<file path="src/rtl/memory_bank_pkg.sv">
// memory_bank_pkg: shared types and helpers for the memory_bank slice.
// Holds the controller state encoding and the even-parity helper used when
// the bank is built with MEMORY_BANK_PARITY_EN.

package memory_bank_pkg;

   // Sweep controller states.
   typedef enum logic {
      CLEAR = 1'b0,
      READY = 1'b1
   } state_t;

   // Widest data word the parity helper accepts. Callers zero-extend their
   // data to this width. Zero-extension does not change an XOR reduction.
   localparam int PAR_MAX_W = 256;

   // Even parity: the XOR of all data bits. Storing this bit makes the XOR of
   // the data and the parity bit together come out as zero.
   function automatic logic even_parity(input logic [PAR_MAX_W-1:0] data);
      return ^data;
   endfunction

endpackage

</file>
<file path="src/rtl/mem_parity.sv">
// mem_parity: parity generate/check for memory_bank words.
// This module is used only when the bank is built with MEMORY_BANK_PARITY_EN.
// Write side: produces the stored parity bit. The bit is inverted when
// par_inj is set, so a test can plant a corrupted word on purpose.
// Check side: flags a word whose stored parity disagrees with its data.

module mem_parity
   import memory_bank_pkg::*;
#(
   parameter int WIDTH = 8
) (
   input  logic [WIDTH-1:0] wr_data,
   input  logic             par_inj,
   output logic             wr_par,
   input  logic [WIDTH-1:0] chk_data,
   input  logic             chk_par,
   output logic             chk_err
);

   assign wr_par  = even_parity(PAR_MAX_W'(wr_data)) ^ par_inj;
   assign chk_err = even_parity(PAR_MAX_W'(chk_data)) ^ chk_par;

endmodule

</file>
<file path="src/rtl/memory_bank.sv">
// memory_bank: a WIDTH x DEPTH memory with one write port and one read port.
// Reads are registered, with write-first forwarding when the read and write
// addresses match. A hardware sweep zeroes the whole array after reset and on
// each clr request.
// Optional feature: define MEMORY_BANK_PARITY_EN to store an even-parity bit
// per word. That build adds the par_inj and parity_err ports.
//
// state | meaning
// ------+----------------------------------------------------------------
// CLEAR | sweep writes zero to mem[cnt] once per cycle; requests are ignored
// READY | normal operation: writes, reads with forwarding, clr accepted

module memory_bank
   import memory_bank_pkg::*;
#(
   parameter  int WIDTH  = 8,
   parameter  int DEPTH  = 4,
   localparam int ADDR_W = $clog2(DEPTH)
) (
   input  logic              clk,
   input  logic              reset,
   input  logic              clr,
   input  logic              wr_en,
   input  logic [ADDR_W-1:0] wr_addr,
   input  logic [WIDTH-1:0]  wr_data,
   input  logic              rd_en,
   input  logic [ADDR_W-1:0] rd_addr,
`ifdef MEMORY_BANK_PARITY_EN
   input  logic              par_inj,
   output logic              parity_err,
`endif
   output logic [WIDTH-1:0]  rd_data,
   output logic              rd_valid,
   output logic              busy
);

`ifdef MEMORY_BANK_PARITY_EN
   localparam int WORD_W = WIDTH + 1;
`else
   localparam int WORD_W = WIDTH;
`endif

   state_t              state_q, state_d;
   logic [ADDR_W-1:0]   cnt_q, cnt_d;

   logic [WORD_W-1:0]   mem [DEPTH];

   logic                mem_we;
   logic [ADDR_W-1:0]   mem_addr;
   logic [WORD_W-1:0]   mem_wdata;
   logic                do_read;

   logic [WORD_W-1:0]   wr_word;
   logic [WORD_W-1:0]   rd_word;
   logic                fwd;

`ifdef MEMORY_BANK_PARITY_EN
   logic                wr_par;
   logic                chk_err;

   // The parity bit sits above the data bits in each stored word.
   mem_parity #(
      .WIDTH (WIDTH)
   ) u_parity (
      .wr_data  (wr_data),
      .par_inj  (par_inj),
      .wr_par   (wr_par),
      .chk_data (rd_word[WIDTH-1:0]),
      .chk_par  (rd_word[WIDTH]),
      .chk_err  (chk_err)
   );

   assign wr_word = {wr_par, wr_data};
`else
   assign wr_word = wr_data;
`endif

   // Write-first: a read at the address being written this cycle returns the
   // new word, including its parity bit, so the check covers it too.
   assign fwd     = wr_en && (wr_addr == rd_addr);
   assign rd_word = fwd ? wr_word : mem[rd_addr];

   assign busy = (state_q == CLEAR);

   // State register and sweep counter.
   always_ff @(posedge clk or posedge reset) begin
      if (reset) begin
         state_q <= CLEAR;
         cnt_q   <= '0;
      end else begin
         state_q <= state_d;
         cnt_q   <= cnt_d;
      end
   end

   // Next state, array write port selection and read strobe.
   always_comb begin
      state_d   = state_q;
      cnt_d     = cnt_q;
      mem_we    = 1'b0;
      mem_addr  = wr_addr;
      mem_wdata = wr_word;
      do_read   = 1'b0;
      unique case (state_q)
         CLEAR: begin
            // The all-zero word already carries correct even parity.
            mem_we    = 1'b1;
            mem_addr  = cnt_q;
            mem_wdata = '0;
            cnt_d     = cnt_q + ADDR_W'(1);
            if (cnt_q == ADDR_W'(DEPTH - 1)) begin
               state_d = READY;
            end
         end
         READY: begin
            // clr takes priority: any write or read in the same cycle is dropped.
            if (clr) begin
               state_d = CLEAR;
            end else begin
               mem_we  = wr_en;
               do_read = rd_en;
            end
         end
      endcase
   end

   // Array storage. It has no reset; the sweep zeroes it instead.
   always_ff @(posedge clk) begin
      if (mem_we) begin
         mem[mem_addr] <= mem_wdata;
      end
   end

   // Registered read port. rd_data holds its value when no read is issued.
   always_ff @(posedge clk or posedge reset) begin
      if (reset) begin
         rd_data  <= '0;
         rd_valid <= 1'b0;
`ifdef MEMORY_BANK_PARITY_EN
         parity_err <= 1'b0;
`endif
      end else begin
         rd_valid <= do_read;
         if (do_read) begin
            rd_data <= rd_word[WIDTH-1:0];
         end
`ifdef MEMORY_BANK_PARITY_EN
         parity_err <= do_read && chk_err;
`endif
      end
   end

endmodule

</file>
<file path="config.mk">
export PLATFORM = asap7
export DESIGN_NAME = memory_bank
export DESIGN_NICKNAME = d
export VERILOG_FILES = /design/src/rtl/memory_bank_pkg.sv /design/src/rtl/mem_parity.sv /design/src/rtl/memory_bank.sv
export SDC_FILE = /design/constraint.sdc
export NUM_CORES = 1
export LEC_CHECK = 0
export BUFFER_PORTS_ARGS = -buffer_cell BUFx2_ASAP7_75t_R
export CORE_MARGIN = 1.2
export CORE_UTILIZATION = 25
export CORNER = BC
export CTS_BUF_LIST = BUFx2_ASAP7_75t_R
export DETAILED_ROUTE_END_ITERATION = 7
export HOLD_SLACK_MARGIN = 2.0
export PLACE_DENSITY = 0.42
export SYNTH_ARGS = -nofsm -noshare
export SYNTH_HDL_FRONTEND = slang
export SYNTH_SLANG_ARGS = --single-unit
</file>
<file path="constraint.sdc">
# times in ps, capacitances in fF
create_clock -name clk -period 215 [get_ports clk]
set_input_delay 43 -clock clk [delete_from_list [all_inputs] [get_ports clk]]
set_output_delay 43 -clock clk [all_outputs]
set_load 1 [all_outputs]
</file>
==> results_dict.tcl <==
set metrics [dict create \
    max_stage_delay_ps 43 \
    maxSlewViolCount 0 \
    dieWidth_um 14.24 \
    ctsResizeCount 0 \
    irDropWorstVdd_v 0.005095 \
    synth_comb_area_leader "compound AO/OA/AOI/OAI gates" \
    synth_top_area_cell "DFFHQNx1" \
    rsz0062_at_grt "false" \
    clk_latency_ps 41 \
    drt-total-wl_um 652 \
    postCtsSetupBuffers 0 \
    internal_power_mw 1.075 \
    cts_buffers 5 \
    core-area_um2 136.7 \
    drtIter0Drc 19 \
    rows 43 \
    clk_pin_slew_ps 31 \
    cts-root-buf "BUFx2" \
    syn2layout_area_growth_pct 14.19 \
    seq_power_share_pct 41.2 \
    fin_total_pwr_mw 1.692 \
    drt_first_pass_iters 2 \
    arrival_ps 226 \
    grt_pass1_wl_mm 1.043 \
    crit_slowest_cell "DFFASRHQNx1" \
    finalHoldViolCount 0 \
    sw_frac_of_total_pct 36.44 \
    nNetsFinal 319 \
    slew_headroom_pct 75.25 \
    p_leak_nw 22.33 \
    hold_class "primary input to asynchronous set/reset pin" \
    m4WireLength_um 27 \
    synth_simple_gate_area_share_pct 21.60 \
    cp_max_fo 15 \
    wl_m2_um 306 \
    tns_ps 0 \
    pre_cts_ws_ps 18.00 \
    post_drt_wl_per_cell_um 1.676 \
    power.density_nw_per_um2 42280 \
    synth_xor_area_share_pct 1.831 \
    start_util_pct 25.63 \
    worst_slack_ps 18.78 \
    clockBufferDepth 2 \
    cp.required_ps 245 \
    status "finished clean" \
    synthDominantCellAreaShare_pct 26.63 \
    drive_gt1_share_pct 41.58 \
    drtAntennaViolNets 0 \
    synth_compound_area_share_pct 27.47 \
    avgSynthCellArea_um2 0.1332 \
    drc_errors 0 \
    fill_cells 669 \
    worst_pin_slew_ps 79.19 \
    finalCritPeriodShare_pct 91.27 \
    gp_congestion 0.5240 \
    portBuffers 26 \
    yosysWarningCount 1 \
    cts_hold_buf 0 \
    overflow 0 \
    wl_m3_um 294 \
    worstSetupEndpointType "register" \
    grt_pass1_vias 2124 \
    clock.fmax_mhz 5096 \
    antenna_cells 0 \
    fp.dieH_um 14.24 \
    syn_area_um2 35.04 \
    power_switching_mw 0.6164 \
    critPathKind "register to register" \
    die-area_um2 202.7 \
    fin_skew_ps 3.742 \
    dp_hpwl_um 502.7 \
    startpoint_type "register" \
    synth-seq-cells 44 \
    grt_max_degree 17 \
    cts_tree "done" \
    pwr-share-clk_pct 8.6 \
    clock_sinks 44 \
    htreeDepth 2 \
    pin_count 27 \
    viasPerCell 5.756 \
    crit_chain "BUFx3 -> NOR2x2 -> NAND2x1 -> OR2x2 -> AO211x2 -> OA211x2" \
    power_frac_comb_pct 50.2 \
    vias 2239 \
    synthAdderAreaFrac_pct 0 \
    cap_violations 0 \
    track_usage_pct 4.175 \
    period_needed_ps 196.2 \
    setup-violations-final 0 \
    yosys-top-cells-area "DFFHQNx1, DFFASRHQNx1, NAND2x1, OA211x2, AO211x2" \
    holdWs_ps 11.61 \
    postSynthCellCount 263 \
    seq_area_frac_synth_pct 39.62 \
    synth_cell_types 30 \
]
[worst max-delay path, delay by kind of cell, from the launching register on]
family / cells / cell delay (ps)
buf+inv: 1 / 23
compound gates: 2 / 36
flops: 1 / 43
simple gates: 3 / 80
[placed cells by master (no fill, tap or decap), drive strengths merged, types with 8 or more instances in the layout]
cell,instances
AND2,11
AO21,17
AO211,8
BUF,46
DFFASRHQN,12
DFFHQN,32
INV,33
NAND2,44
NOR2,9
OA21,17
OA211,24
OAI21,10
OR2,8
OR3,9
TIEHI,12
[cells in the mapped netlist, drive strengths merged]
master / count
BUF: 18
DFFHQN: 32
NAND2: 44
XNOR2: 3
AO32: 1
NOR2: 9
OAI21: 10
INV: 32
OR4: 2
AO211: 8
XOR2: 1
AOI211: 1
OR3: 9
TIEHI: 1
AO21: 17
AOI21: 1
AND3: 1
OR2: 8
OA211: 24
DFFASRHQN: 12
OA21: 17
AND2: 11
AO22: 1
[per-layer routing]
| layer | GRT usage [%] | part of all wire, % | vias to the layer above |
|---|---|---|---|
| M3 | 7.906 | 45 | 61 |
| M2 | 9.796 | 47 | 1231 |
| M6 | 0 | 0 | 0 |
| M4 | 1.014 | 4.1 | 14 |
| M1 | - | - | 933 |
| M7 | 0 | 0 | - |
| M5 | 1.683 | 3.5 | 0 |
[sequential cells by signal (all words and copies together), names as in the netlist]
name,cells
cnt_q,2
mem,32
rd_data,8
rd_valid,1
state_q,1
[path summary, 6_finish.rpt]
path / cells after the start / to / start / slack (ps)
max: 6 / rd_data[6]$_DFFE_PP0P_ / state_q$_DFF_PP0_ / 19
min: 2 / rd_data[1]$_DFFE_PP0P_ / reset / 12
max reg2reg: 6 / rd_data[6]$_DFFE_PP0P_ / state_q$_DFF_PP0_ / 19
min reg2reg: 1 / mem[1][2]$_DFFE_PP_ / mem[1][2]$_DFFE_PP_ / 36
max in group asynchronous: 2 / rd_data[3]$_DFFE_PP0P_ / reset / 187
min in group clk: 4 / mem[1][7]$_DFFE_PP_ / wr_data[7] / 32
[logic make-up after synthesis]
family / count (synthesis)
xor+xnor: 4
compound gates: 80
simple gates: 84
buf+inv: 50
flops: 44
other cells: 1
[cell type report]
cell class	instances	area (um^2)	area share [%]
Timing Repair Buffer	39	3.266	8.163
Clock buffer	7	0.5103	1.276
Tap cell	86	2.508	6.268
Clock inverter	1	0.07290	0.1822
Inverter	32	1.414	3.535
Tie cell	12	0.5249	1.312
Multi-Input combinational cell	168	17.83	44.57
Sequential cell	44	13.88	34.69
[power groups by stage]
| stage | combinational, mW | clock [mW] | sequential, mW |
|---|---|---|---|
| after floorplan | 0.774 | 0 | 0.706 |
| after global placement | 0.856 | 0 | 0.712 |
| after detailed placement | 0.856 | 0 | 0.713 |
| after CTS | 0.860 | 0.153 | 0.699 |
| after global routing | 0.897 | 0.161 | 0.708 |
| final | 0.849 | 0.146 | 0.697 |
[metrics by stage]
stage / cells / utilization [%] / instance area, um^2
after floorplan: 274 / - / 35.52
after global placement: 381 / 28.85 / 39.42
after detailed placement: 381 / 28.85 / 39.42
after CTS: 389 / 29.27 / 40.01
after global routing: 389 / 29.27 / 40.01
final: 389 / 29.27 / 40.01
(Power assumes the default switching activity.)
